===== config.mk =====
export PLATFORM = ihp-sg13g2
export DESIGN_NAME = uart_byte_rx_flat
export DESIGN_NICKNAME = d
export VERILOG_FILES = /design/src/rtl/uart_byte_rx_if.sv /design/src/rtl/uart_byte_rx.sv /design/src/flat_wrapper.sv
export SDC_FILE = /design/constraint.sdc
export NUM_CORES = 1
export LEC_CHECK = 0
export BUFFER_PORTS_ARGS = -buffer_cell sg13g2_buf_2
export CORE_AREA = 17 17 127 130
export CTS_BUF_LIST = sg13g2_buf_16
export DETAILED_ROUTE_END_ITERATION = 12
export DIE_AREA = 0 0 144 147
export PLACE_DENSITY = 0.54
export SLEW_MARGIN = 0
export SYNTH_ARGS = -nofsm -noshare
export SYNTH_HDL_FRONTEND = slang
export SYNTH_SLANG_ARGS = --single-unit

===== constraint.sdc =====
create_clock -name clk -period 3.1 [get_ports clk]
set_input_delay 0.465 -clock clk [delete_from_list [all_inputs] [get_ports clk]]
set_output_delay 0.465 -clock clk [all_outputs]
set_load 0.005 [all_outputs]

===== src/rtl/uart_byte_rx_if.sv =====
// uart_byte_rx_if: byte-side bundle of the 8N1 receiver.
// data_out/data_valid feed the packer; frame_err/rx_busy report status.
interface uart_byte_rx_if;
  logic [7:0] data_out;
  logic       data_valid;
  logic       frame_err;
  logic       rx_busy;

  modport master (
    output data_out,
    output data_valid,
    output frame_err,
    output rx_busy
  );

  modport slave (
    input data_out,
    input data_valid,
    input frame_err,
    input rx_busy
  );
endinterface


===== src/rtl/uart_byte_rx.sv =====
// uart_byte_rx: 8N1 LSB-first serial receiver, one byte + 1-cycle strobe.
// Ports: clk, rst (sync, high), rx (async line), out (byte/status bundle).
module uart_byte_rx #(
  parameter int CLKS_PER_BIT = 868
) (
  input  logic           clk,
  input  logic           rst,
  input  logic           rx,
  uart_byte_rx_if.master out
);

  localparam int CW = $clog2(CLKS_PER_BIT);
  localparam logic [CW-1:0] BIT_LAST  = CW'(CLKS_PER_BIT - 1);
  localparam logic [CW-1:0] HALF_LAST = CW'(CLKS_PER_BIT / 2 - 1);

  typedef enum logic [2:0] {
    WAIT_IDLE,
    IDLE,
    START,
    DATA,
    STOP
  } state_t;

  state_t        state;
  state_t        state_nx;
  logic          rx_m;
  logic          rx_s;
  logic [1:0]    settle;
  logic          synced;
  logic [CW-1:0] cnt;
  logic [CW-1:0] cnt_nx;
  logic [2:0]    idx;
  logic [2:0]    idx_nx;
  logic [7:0]    shreg;
  logic [7:0]    shreg_nx;
  logic [7:0]    dout;
  logic [7:0]    dout_nx;
  logic          dv;
  logic          dv_nx;
  logic          fe;
  logic          fe_nx;

  // The sync flops reset high, so for two cycles after reset rx_s
  // is not the real line. settle gates WAIT_IDLE until it is, so a
  // line held low across reset is never taken for idle.
  assign synced = (settle == 2'd2);

  always_ff @(posedge clk) begin
    if (rst) begin
      rx_m   <= 1'b1;
      rx_s   <= 1'b1;
      settle <= 2'd0;
    end else begin
      rx_m <= rx;
      rx_s <= rx_m;
      if (!synced) begin
        settle <= settle + 2'd1;
      end
    end
  end

  always_ff @(posedge clk) begin
    if (rst) begin
      state <= WAIT_IDLE;
      cnt   <= '0;
      idx   <= 3'd0;
      shreg <= 8'h00;
      dout  <= 8'h00;
      dv    <= 1'b0;
      fe    <= 1'b0;
    end else begin
      state <= state_nx;
      cnt   <= cnt_nx;
      idx   <= idx_nx;
      shreg <= shreg_nx;
      dout  <= dout_nx;
      dv    <= dv_nx;
      fe    <= fe_nx;
    end
  end

  always_comb begin
    state_nx = state;
    cnt_nx   = cnt + {{(CW-1){1'b0}}, 1'b1};
    idx_nx   = idx;
    shreg_nx = shreg;
    dout_nx  = dout;
    dv_nx    = 1'b0;
    fe_nx    = 1'b0;
    unique case (state)
      WAIT_IDLE: begin
        cnt_nx = '0;
        if (synced && rx_s) begin
          state_nx = IDLE;
        end
      end
      IDLE: begin
        cnt_nx = '0;
        if (!rx_s) begin
          state_nx = START;
        end
      end
      START: begin
        // Mid start bit: still low means a real frame.
        if (cnt == HALF_LAST) begin
          cnt_nx   = '0;
          idx_nx   = 3'd0;
          state_nx = rx_s ? IDLE : DATA;
        end
      end
      DATA: begin
        if (cnt == BIT_LAST) begin
          cnt_nx   = '0;
          shreg_nx = {rx_s, shreg[7:1]};
          idx_nx   = idx + 3'd1;
          if (idx == 3'd7) begin
            state_nx = STOP;
          end
        end
      end
      STOP: begin
        if (cnt == BIT_LAST) begin
          cnt_nx = '0;
          if (rx_s) begin
            dout_nx  = shreg;
            dv_nx    = 1'b1;
            state_nx = IDLE;
          end else begin
            // Line may still be low (break); wait for idle.
            fe_nx    = 1'b1;
            state_nx = WAIT_IDLE;
          end
        end
      end
      default: begin
        state_nx = WAIT_IDLE;
      end
    endcase
  end

  assign out.data_out   = dout;
  assign out.data_valid = dv;
  assign out.frame_err  = fe;
  assign out.rx_busy    = (state == START) ||
                          (state == DATA)  ||
                          (state == STOP);

endmodule

===== src/flat_wrapper.sv =====
// flat-port wrapper written by rule: the top's interface ports become plain ports
module uart_byte_rx_flat 
#(
  parameter int CLKS_PER_BIT = 868
)
  (clk, rst, rx, out_data_out, out_data_valid, out_frame_err, out_rx_busy);
  uart_byte_rx_if out_i ();
  input  logic clk;
  input  logic rst;
  input  logic rx;
  output wire logic [$bits(out_i.data_out)-1:0] out_data_out;
  output wire logic [$bits(out_i.data_valid)-1:0] out_data_valid;
  output wire logic [$bits(out_i.frame_err)-1:0] out_frame_err;
  output wire logic [$bits(out_i.rx_busy)-1:0] out_rx_busy;
  assign out_data_out = out_i.data_out;
  assign out_data_valid = out_i.data_valid;
  assign out_frame_err = out_i.frame_err;
  assign out_rx_busy = out_i.rx_busy;
  uart_byte_rx #(.CLKS_PER_BIT(CLKS_PER_BIT)) u_core (.clk(clk), .rst(rst), .rx(rx), .out(out_i));
endmodule

# Word level (Yosys, flattened, before mapping)
# Cells that the tools add are included.
[word_totals]
ff_bits = 38
output_inout_bits = 11
elab_cells = 58
[classes]
addsub = 3
n_eq_ne = 14
n_mux = 17
bitwise_logic = 2
reduce_logical = 12
[op_table]
columns = ["cell", "count"]
rows = [
  ["case mux 10 bit (3 select lines)", 1],
  ["2-to-1 mux 3 bit", 8],
  ["2-to-1 mux 10 bit", 2],
  ["case mux 3 bit (5 select lines)", 1],
  ["adder 10 x 1 -> 10 bit (second input constant)", 1],
  ["equality test 10 bit (second input constant)", 1],
  ["equality test 10 x 9 -> 1 bit (second input constant)", 1],
  ["inequality test 2 x 1 -> 1 bit (second input constant)", 5],
  ["equality test 3 x 2 -> 1 bit (second input constant)", 2],
  ["equality test 3 bit (second input constant)", 2],
  ["case mux 3 bit (2 select lines)", 1],
  ["AND reduction 3 bit", 2],
  ["AND reduction 6 bit", 1],
  ["OR reduction 2 bit", 2],
  ["adder 3 x 1 -> 3 bit (second input constant)", 1],
  ["equality test 3 x 1 -> 1 bit (second input constant)", 1],
  ["logical NOT 3 bit", 1],
  ["2-to-1 mux 1 bit", 3],
  ["OR reduction 3 bit", 1],
  ["adder 2 x 1 -> 2 bit (second input constant)", 1],
  ["equality test 2 bit (second input constant)", 1],
  ["logical OR 1 bit", 2],
  ["2-to-1 mux 2 bit", 1],
  ["inequality test 2 bit (second input constant)", 1],
  ["other kinds (4)", 5],
]

# Depth between registers and ports, before layout
# Gate-level depths: netlist of run 1.
[depth]
depth_word = 4
depth_mapped = 7

# Worst setup path before layout of run 1
# Ideal clock, no wire load.
[synth_path]
path_kind = "register to register"
startpoint = "reg u_core.cnt[0]"
endpoint = "reg u_core.state[0]"
setup_ns = 0.118
arrival_ns = 1.000
required_ns = 2.982
path_slack_ns = 1.982
path_stages_with_launch = 7
path_buffers = 1
period_less_slack_ns = 1.118
path_cell_list = "dfrbpq_1 -> and2_1 -> buf_8 -> and4_2 -> a22oi_1 -> nand3b_1 -> mux2_1"
[synth_via]
elab_chain_cells = 3
word_cells_on_any_way = 6
cone_classes = "5 x eq/ne; 1 x reduce/logical"
[synth_lines]
columns = ["element", "line_no", "source"]
rows = [
  ["start, declared", "uart_byte_rx.sv:30", "logic [CW-1:0] cnt;"],
  ["start signal, assigned", "uart_byte_rx.sv:73", "cnt <= cnt_nx;"],
  ["equality test 10 bit or equality test 10 x 9 -> 1 bit (tied branches)", "uart_byte_rx.sv:112, uart_byte_rx.sv:122, uart_byte_rx.sv:105", ""],
  ["inequality test 2 x 1 -> 1 bit (no line)", "--", ""],
  ["AND reduction 6 bit (no line) (*)", "--", ""],
  ["end signal, assigned", "uart_byte_rx.sv:72", "state <= state_nx;"],
  ["end, declared", "uart_byte_rx.sv:24", "state_t state;"],
]
# Mark *: on every way between the ends. The rest lies on a longest branch, timed or not.
# A chain may end at the register's enable or synchronous reset.

# Final worst setup path of run 1
[layout_path]
startpoint = "reg u_core.state[1]"
endpoint = "out out_rx_busy"
[layout_via]
elab_chain_cells = 3
word_cells_on_any_way = 5
cone_classes = "3 x eq/ne; 2 x reduce/logical"
[layout_lines]
columns = ["element", "line_no", "source"]
rows = [
  ["equality test 3 x 2 -> 1 bit, on equally long branches", "uart_byte_rx.sv:144, uart_byte_rx.sv:145", ""],
  ["logical OR 1 bit", "uart_byte_rx.sv:144", "assign out.rx_busy = (state == START) ||"],
  ["logical OR 1 bit (*)", "uart_byte_rx.sv:145", "(state == DATA) ||"],
  ["end, declared", "flat_wrapper.sv:14", "output wire logic [$bits(out_i.rx_busy)-1:0] out_rx_busy;"],
]
# Marks and branches as above.

==> impl_results.md, run 1 <==
* Fmax at 690 MHz
* Final worst path period need at 1450 ps
* Power Density at 307 mW/mm2
* Synth top area cells: dfrbpq_1, nand2_1, a21oi_1
* R2r worst-path depth at 5
* Worst Hold Endpoint: u_core.settle[0]
* Maximum clock insertion buffer count at 2
* Max rail drop VDD at 3450 uV
* Worst Path Arrival at 990 ps
* Hold-fix buffers, CTS at 0
* Clk_skew at 3.14 ps
* RSZ-0062 raised after global routing: no
* DRC at 0
* Worst slew margin at 80.9%
* # diodes at 0
* CP Launch Type: flip-flop
* Well Taps at 0
* TritonCTS buffer count at 9
* Total of flip-flops plus latches after synthesis at 38
* CP max FO at 7
* Slew Viols, Final at 0
* Share of cells above drive strength 1 at 10.4%
* CTS tree: done
* Hold Path Cell Cnt at 1
* Crit path capture type: primary output
* Setup TNS at 0 ps
* Routed vias/inst at 5.50
* Drt wl/cell at 19.6 um
* Period utilisation layout at 46.8%
* Ports at 14
* Top cell type's share of synthesized area at 52.3%
* Max-capacitance violation count at 0
* First-pass GRT wire length at 8960 um
* Detail Placement HPWL at 3900 um
* Grt ovf at 0
* Reg2reg start: u_core.cnt[0]
* Top_reg_cell synth: dfrbpq_1
* GP Congestion at 0.456
* Depth of the CTS H-tree at 3
* 1st-iter DRT viols at 94
* Post-CTS Setup Inserts at 0
* Hold Crit Start: u_core.settle[1]
* Worst-path clk slew at 20 ps
* Synthesized cell area at 0.00356 mm2
* XOR/XNOR Fraction of Synth Area at 4.49%
* DIE HEIGHT at 147 um
* Layout overhead on the synthesized area at 20.2%
* Nets at 272
* Post-CTS sizing at 0
* Root Driver: buf_16
* CP required at 2630 ps
* GRT Util Overall at 3.78%
* Leak at 498 nW
* Worst slew pin tran at 480 ps
* Die footprint at 0.0212 mm2
* Via count of the first global-routing pass at 1,561
* Gate Count Post-Synth at 209
* Avg Synthesized Cell Area at 17.0 um2
* Pre-antenna DRT Iters at 4
* Rows at 29
* Initial antenna violation count at 0
* Crit Path Category: flip-flop to primary output
* Synth Warn # at 1
* Worst R2R Setup Slack at 1720 ps
* Initial Util at 29.6%
* Fillers at 789
* Final ANT Viol Nets at 0
* CTS sink count at 38
* Die X at 144 um
* Seq/Total Area, Yosys at 52.3%
* Final wirelength at 5270 um
* Final setup vio count at 0
* Simple-gate share of the synthesized area at 27.5%
* Post-synth cell types at 34
* R2R Path End: u_core.out.data_out[2]
* Post-synthesis compound-gate area fraction at 9.13%
* Total number of vias at 1,480
* Hold_ws at 276 ps
* Port Buffers at 13
* Area leader, netlist: dfrbpq_1
* Core area at 0.0120 mm2
* Hold Vio Cnt, Final at 0
* Hold Path Class: flip-flop to flip-flop
* Main combinational cell family by area after synthesis: simple AND/OR/NAND/NOR gates
* Skew-Pair Late Insertion Delay at 160 ps
* Max-fanout violation count at 0
* Mux contribution to synthesized area at 1.02%
* Status: finished, final reports clean
* Largest net degree at the start of global routing at 9
stage by stage:
stage                     setup WS [ps]  total power, W  util (%)  area, um2  cells
final                              1650         0.00131      35.6       4270    269
after global routing               1550         0.00135      35.6       4270    269
after CTS                          1640         0.00132      35.6       4270    269
after detailed placement           1700        0.000733      32.1       3860    258
after global placement             1750        0.000733      32.1       3860    258
after floorplan                    1980        0.000737         -       3820    246
worst max-delay path by stage:
stage | end | from
finish | out_rx_busy | u_core.state[1]
global placement | u_core.out.data_out[2] | u_core.cnt[0]
CTS | out_rx_busy | u_core.state[1]
floorplan | u_core.state[0] | u_core.cnt[0]
global route | out_rx_busy | u_core.state[1]
detailed placement | u_core.out.data_out[2] | u_core.cnt[0]
metal layers:
layer / vias to the layer above / track usage [%] / wire length [um]
Metal4: 0 / 0 / 64
Metal5: - / 0 / 0
Metal2: 647 / 9.16 / 2700
Metal3: 15 / 6.33 / 2510
Metal1: 818 / - / -
power breakdown:
group          switching [W]  internal (W)
registers         0.00000654      0.000676
clock network       0.000160      0.000423
logic              0.0000242     0.0000222
total               0.000190       0.00112
cells in the mapped netlist, types with 3 or more instances:
| library cell | count |
|---|---|
| a21o_1 | 5 |
| a21oi_1 | 23 |
| and2_1 | 4 |
| and4_1 | 3 |
| buf_1 | 6 |
| dfrbpq_1 | 38 |
| inv_1 | 4 |
| nand2_1 | 41 |
| nand2b_1 | 5 |
| nand3_1 | 5 |
| nand3b_1 | 5 |
| nand4_1 | 5 |
| nor2_1 | 10 |
| nor2b_1 | 10 |
| nor3_1 | 11 |
| o21ai_1 | 3 |
| xnor2_1 | 6 |
| xor2_1 | 5 |
worst max-delay path, stage by stage, from the launching register on:
cell and delay [ps]:
dfrbpq_1 210, buf_1 150, nor2b_1 200, nand2b_1 100
nand3_1 60, buf_2 100
layout by cell type (no fill, tap or decap):
cell type   n
nor4_2      2
buf_16      9
and4_1      3
buf_1      10
nor2_1     10
mux2_1      2
nand2_1    41
a22oi_1     1
or2_1       2
inv_2       1
a21o_1      5
a221oi_1    1
or2_2       1
nand2b_1    5
dfrbpq_1   38
xnor2_1     6
nor2b_1    10
nor3_1     11
and2_1      4
nand3b_1    5
tiehi      38
or3_1       1
and4_2      1
nand4_1     5
nand3_1     5
nor3_2      1
inv_1       6
a21oi_1    23
nor4_1      1
o21ai_1     3
buf_2      13
xor2_1      5
kinds of logic (layout without fill, tap and decap cells):
group / Yosys count / after routing
AO/OA/AOI/OAI: 33 / 33
flip-flops: 38 / 38
AND/OR/NAND/NOR: 108 / 108
other: 1 / 38
XOR/XNOR: 11 / 11
multiplexers: 2 / 2
buffers and inverters: 16 / 39
final cells by class:
class / instances / area [um2] / area share (%)
inverters: 5 / 29.0 / 0.679
tie cells: 38 / 276 / 6.45
clock buffers: 9 / 408 / 9.55
clock inverters: 2 / 10.9 / 0.255
flip-flops and latches: 38 / 1860 / 43.5
multi-input cells: 154 / 1500 / 35.1
repair buffers: 23 / 191 / 4.46
registers in the layout (all words and copies together) (netlist names):
signal	cells
u_core.cnt	10
u_core.out.data_out	8
u_core.shreg	8
u_core.idx	3
u_core.state	3
u_core.settle	2
u_core.out.data_valid	1
u_core.out.frame_err	1
u_core.rx_m	1
u_core.rx_s	1
No activity file was read; power rests on OpenSTA's default activity.
==> run 2: changes to the inputs <==
--- a/config.mk
+++ b/config.mk
@@ -10,7 +10,7 @@
 export CTS_BUF_LIST = sg13g2_buf_16
 export DETAILED_ROUTE_END_ITERATION = 12
 export DIE_AREA = 0 0 144 147
-export PLACE_DENSITY = 0.54
+export PLACE_DENSITY = 0.55
 export SLEW_MARGIN = 0
 export SYNTH_ARGS = -nofsm -noshare
 export SYNTH_HDL_FRONTEND = slang
==> constraint.sdc (replaced) <==
create_clock -name clk -period 1.22 [get_ports clk]
set_input_delay 0.183 -clock clk [delete_from_list [all_inputs] [get_ports clk]]
set_output_delay 0.183 -clock clk [all_outputs]
set_load 0.005 [all_outputs]
==> run 2 against run 1 <==
  * Via count rose by 4.7%
  * Critical path depth rose by 1
  * Non-clock buffer count rose by 21
  * First-iteration DRC count fell by 59%
  * Worst hold slack got worse by 87 ps
  * Sequential share of layout area fell by 1.8 points
  * Critical path type is now flip-flop to flip-flop
  * Combinational power rose to 3.1 times the previous value
==> impl_results.md, run 2 (synthesized netlist as in run 1, its figures left out) <==
* Status: finished, final reports clean
* Max-fanout violation count at 0
* Well Taps at 0
* CP max FO at 7
* Worst-path clk slew at 20 ps
* CP max-delay cell: dfrbpq_1
* Routed vias/inst at 5.34
* Metal3 WL at 2620 um
* Nets at 293
* Worst slew pin tran at 220 ps
* Hold Path Class: input port to flip-flop
* WP buf/inv at 2
* Multi-input gate area at 0.00150 mm2
* Area after DPL at 0.00398 mm2
* Die X at 144 um
* Top reg by flops: u_core.cnt
* GRT Util Overall at 4.01%
* CP delay by family, top: simple AND/OR/NAND/NOR gates
* Final ANT Viol Nets at 0
* CTS tree: done
* CP peak stage delay at 210 ps
* 1st-iter DRT viols at 39
* Port Buffers at 13
* Ports at 14
* Root Driver: buf_16
* Via count of the first global-routing pass at 1,598
* Core area at 0.0120 mm2
* Largest net degree at the start of global routing at 9
* Final wirelength at 5660 um
* R2R Path End: u_core.state[1]
* Hold Path Cell Cnt at 2
* Fmax at 867 MHz
* Most frequent cells in the layout: nand2_1, dfrbpq_1, tiehi
* CP Launch Type: flip-flop
* Drt wl/cell at 19.5 um
* Period utilisation layout at 94.5%
* Skew-Pair Late Insertion Delay at 160 ps
* Hold_ws at 188 ps
* Reg area at 0.00186 mm2
* Critical path depth in cells at 6
* Crit path capture type: flip-flop
* Grt ovf at 0
* Final worst path period need at 1150 ps
* Top Layer Used: Metal4
* Max rail drop VDD at 6890 uV
* DIE HEIGHT at 147 um
* Worst Path Arrival at 1190 ps
* Commonest non-fill, non-tap cell in the layout: nand2_1
* Fin util at 37.2%
* Detail Placement HPWL at 4350 um
* Fillers at 778
* Worst slew margin at 91.2%
* Wl on Metal2 at 2960 um
* Setup TNS at 0 ps
* GP Congestion at 0.470
* Max-capacitance violation count at 0
* Crit Path Category: flip-flop to flip-flop
* # diodes at 0
* Slew Viols, Final at 0
* Power Density at 754 mW/mm2
* Die footprint at 0.0212 mm2
* Maximum clock insertion buffer count at 2
* First-pass GRT wire length at 9370 um
* Initial antenna violation count at 0
* Share of cells above drive strength 1 at 12.8%
* Layout overhead on the synthesized area at 25.5%
* Leak at 489 nW
* TritonCTS buffer count at 9
* CTS sink count at 38
* Final Cell Area at 0.00446 mm2
* Rows at 29
* Max reg flops at 10
* Critical path, cell by cell: buf_1 -> or2_2 -> a22oi_1 -> nand3b_1 -> buf_4 -> mux2_1
* Final setup vio count at 0
* Pre-antenna DRT Iters at 4
* Worst R2R Setup Slack at 70 ps
* Final Power at 0.00336 W
* Clk_skew at 2.34 ps
* CP required at 1260 ps
* Hold Crit Start: rx
* Depth of the CTS H-tree at 3
* Worst Hold Endpoint: u_core.rx_m
* Initial Util at 29.6%
* Metal4 WL at 71 um
* Total number of vias at 1,550
* Hold-fix buffers, CTS at 0
* R2r worst-path depth at 6
* Hold Vio Cnt, Final at 0
* Reg2reg start: u_core.state[1]
* DRC at 0
[run 2: cell count changes in the layout (fill, tap and decap cells not counted)]
cell / delta
buf_1: +13
buf_2: +5
buf_4: +3
nor2_1: -1
nor2_2: +1
[run 2: worst max path at each step]
stage	start	end	slack (ps)
after global routing	u_core.cnt[1]	u_core.state[0]	-20
after floorplan	u_core.cnt[0]	u_core.state[0]	100
after CTS	u_core.cnt[8]	u_core.state[1]	10
after detailed placement	u_core.cnt[8]	u_core.state[1]	30
after global placement	u_core.cnt[8]	u_core.state[1]	20
final	u_core.state[1]	u_core.state[1]	70
[run 2: metrics by stage]
step,setup WS (ps),instances
6_report,66.8,290
5_1_grt,-20.1,290
4_1_cts,14.6,285
3_5_place_dp,25.3,274
3_3_place_gp,17.2,274
2_1_floorplan,102,246
[run 2: layout make-up]
type	instances	area share (%)
timing repair buffer	44	8.38
multi-input combinational	154	33.7
clock inverter	2	0.244
tie	38	6.18
clock buffer	9	9.15
sequential	38	41.7
inverter	5	0.651
[run 2: power breakdown]
part           switching, W  internal [W]
Combinational     0.0000751     0.0000700
Sequential        0.0000115       0.00172
Clock              0.000415       0.00107
[run 2: worst register-to-register path: stages, from the launching register on]
cell and delay (ps):
dfrbpq_1 210, buf_1 150, or2_2 170, a22oi_1 130, nand3b_1 120, buf_4 110, mux2_1 150
[run 2: timing repair]
action	in CTS	in global routing
resized for setup	0	5
setup buffers	0	5
endpoints found under the setup margin	0	17
[run 2: metal layers]
| layer | GRT usage (%) | vias to the layer above |
|---|---|---|
| Metal5 | 0 | - |
| Metal4 | 0 | 0 |
| Metal1 | - | 863 |
| Metal2 | 10.0 | 674 |
| Metal3 | 6.50 | 13 |
==> run 3: changes to the inputs <==
--- a/config.mk
+++ b/config.mk
@@ -6,11 +6,13 @@
 export NUM_CORES = 1
 export LEC_CHECK = 0
 export BUFFER_PORTS_ARGS = -buffer_cell sg13g2_buf_2
-export CORE_AREA = 17 17 127 130
+export CELL_PAD_IN_SITES_DETAIL_PLACEMENT = 0
+export CELL_PAD_IN_SITES_GLOBAL_PLACEMENT = 1
+export CORE_AREA = 17 17 113 116
 export CTS_BUF_LIST = sg13g2_buf_16
 export DETAILED_ROUTE_END_ITERATION = 12
-export DIE_AREA = 0 0 144 147
-export PLACE_DENSITY = 0.55
+export DIE_AREA = 0 0 130 133
+export PLACE_DENSITY = 0.78
 export SLEW_MARGIN = 0
 export SYNTH_ARGS = -nofsm -noshare
 export SYNTH_HDL_FRONTEND = slang
==> run 3 against run 2 <==
  * Critical path depth grew 1
  * Via count shrank 1.7%
  * First-iteration DRC count grew 110%
  * Clock skew grew 3.4 ps
  * Setup slack gained 28 ps
==> impl_results.md, run 3 (synthesized netlist as in run 1, its figures left out) <==
* # diodes at 0
* Max rail drop VDD at 8390 uV
* 1st-iter DRT viols at 81
* CP Launch Type: flip-flop
* Slew Viols, Final at 0
* Worst setup path start: u_core.cnt[5]
* Worst-path clk slew at 20 ps
* Sw power at 0.000487 W
* Final wirelength at 5420 um
* R2R Path End: u_core.shreg[1]
* First-pass GRT wire length at 9190 um
* Core area at 0.00903 mm2
* Hold-fix buffers, CTS at 0
* Top reg by flops: u_core.cnt
* DRC at 0
* Share of cells above drive strength 1 at 12.5%
* Period utilisation layout at 92.2%
* Worst R2R Setup Slack at 100 ps
* Skew-Pair Late Insertion Delay at 160 ps
* Sw Ratio at 14.6%
* Crit Path Category: flip-flop to flip-flop
* Maximum clock insertion buffer count at 2
* Final ANT Viol Nets at 0
* Port Buffers at 13
* Root Driver: buf_16
* Worst Hold Endpoint: u_core.rx_m
* Worst slew pin tran at 191 ps
* Detail Placement HPWL at 4170 um
* Max-fanout violation count at 0
* DIE HEIGHT at 133 um
* Max reg flops at 10
* Leak at 310 nW
* Initial antenna violation count at 0
* Inst Count DP at 275
* Grt ovf at 0
* Clock power share at 44.2%
* Well Taps at 0
* Commonest non-fill, non-tap cell in the layout: nand2_1
* Final non-filler cell total at 287
* Worst slew margin at 92.4%
* Hold Vio Cnt, Final at 0
* TritonCTS buffer count at 9
* GRT Util Overall at 4.79%
* Setup TNS at 0 ps
* CTS sink count at 38
* Hold Path Cell Cnt at 2
* Sequential share of power at 51.9%
* Routed vias/inst at 5.31
* Most frequent cells in the layout: nand2_1, tiehi, dfrbpq_1
* Depth of the CTS H-tree at 3
* Internal Power at 0.00285 W
* Final setup vio count at 0
* Clk_skew at 5.76 ps
* Initial Util at 39.4%
* CP max FO at 8
* Max-capacitance violation count at 0
* Largest net degree at the start of global routing at 9
* Status: finished, final reports clean
* Power Density at 754 mW/mm2
* RSZ-0062 raised after global routing: no
* Total number of vias at 1,523
* Die footprint at 0.0173 mm2
* Worst Path Arrival at 1160 ps
* Final Power at 0.00334 W
* Hold Crit Start: rx
* Crit path capture type: flip-flop
* Nets at 290
* Fin util at 49.0%
* Drt wl/cell at 18.9 um
* Die X at 130 um
* CP required at 1260 ps
* CTS tree: done
* Pre-antenna DRT Iters at 4
* Hold Path Class: input port to flip-flop
* Fmax at 889 MHz
* Reg2reg start: u_core.cnt[5]
* R2r worst-path depth at 7
* GP Congestion at 0.464
* Final worst path period need at 1120 ps
* Layout overhead on the synthesized area at 24.5%
* Ports at 14
* Via count of the first global-routing pass at 1,593
* Rows at 25
* Logic pwr share at 3.8%
-- run 3: cell types whose count changed in the layout (fill, tap and decap cells not counted) --
| cell | before | now |
|---|---|---|
| dfrbpq_2 | 0 | 1 |
| buf_2 | 18 | 17 |
| and4_1 | 3 | 2 |
| and4_2 | 1 | 2 |
| dfrbpq_1 | 38 | 37 |
| buf_4 | 3 | 1 |
-- run 3: what timing repair did --
item	4_1_cts	5_1_grt
resized for setup	0	3
setup buffers	0	1
setup endpoints to repair	0	24
-- run 3: through the flow --
stage               worst slack, ps  cell area [um2]  hold slack [ps]
floorplan                       102             3820              256
finish                         95.3             4430              189
global route                   1.16             4430              191
detailed placement             26.9             3990              281
global placement               35.6             3990              261
CTS                            22.1             4410              181
-- run 3: worst max-delay path by stage --
stage / end / slack, ps / cells past startpoint
floorplan: u_core.state[0] / 100 / 6
global placement: u_core.shreg[1] / 40 / 7
detailed placement: u_core.idx[2] / 30 / 6
CTS: u_core.idx[2] / 20 / 6
global route: u_core.shreg[6] / 1 / 7
finish: u_core.shreg[1] / 100 / 7
-- run 3: cell type report --
class	instances	area (um2)
Clock buffer	9	408
Sequential cell	38	1860
Fill cell	524	4600
Clock inverter	2	10.9
Timing Repair Buffer	41	336
Inverter	5	29.0
Multi-Input combinational cell	154	1500
Tie cell	38	276
-- run 3: power by group through the flow --
stage / registers [W] / logic [W] / clock network [W]
floorplan: 0.00174 / 0.000130 / 0
global placement: 0.00174 / 0.000124 / 0
detailed placement: 0.00175 / 0.000125 / 0
CTS: 0.00173 / 0.000125 / 0.00151
global route: 0.00174 / 0.000145 / 0.00157
finish: 0.00173 / 0.000128 / 0.00148
-- run 3: metal layers --
layer	vias to the layer above	global-route usage, %	share of wire [%]	wire, um
Metal5	-	0	0	0
Metal4	0	0.111	1.6	86
Metal3	15	7.74	47	2540
Metal2	653	11.9	52	2790
Metal1	855	-	-	-
-- run 3: critical path: stages (launching register included) --
cell and delay [ps]:
dfrbpq_2 210, and2_1 100, and4_2 220, nand4_1 150, buf_1 120, buf_4 100, nand2_1 40, a21oi_1 60
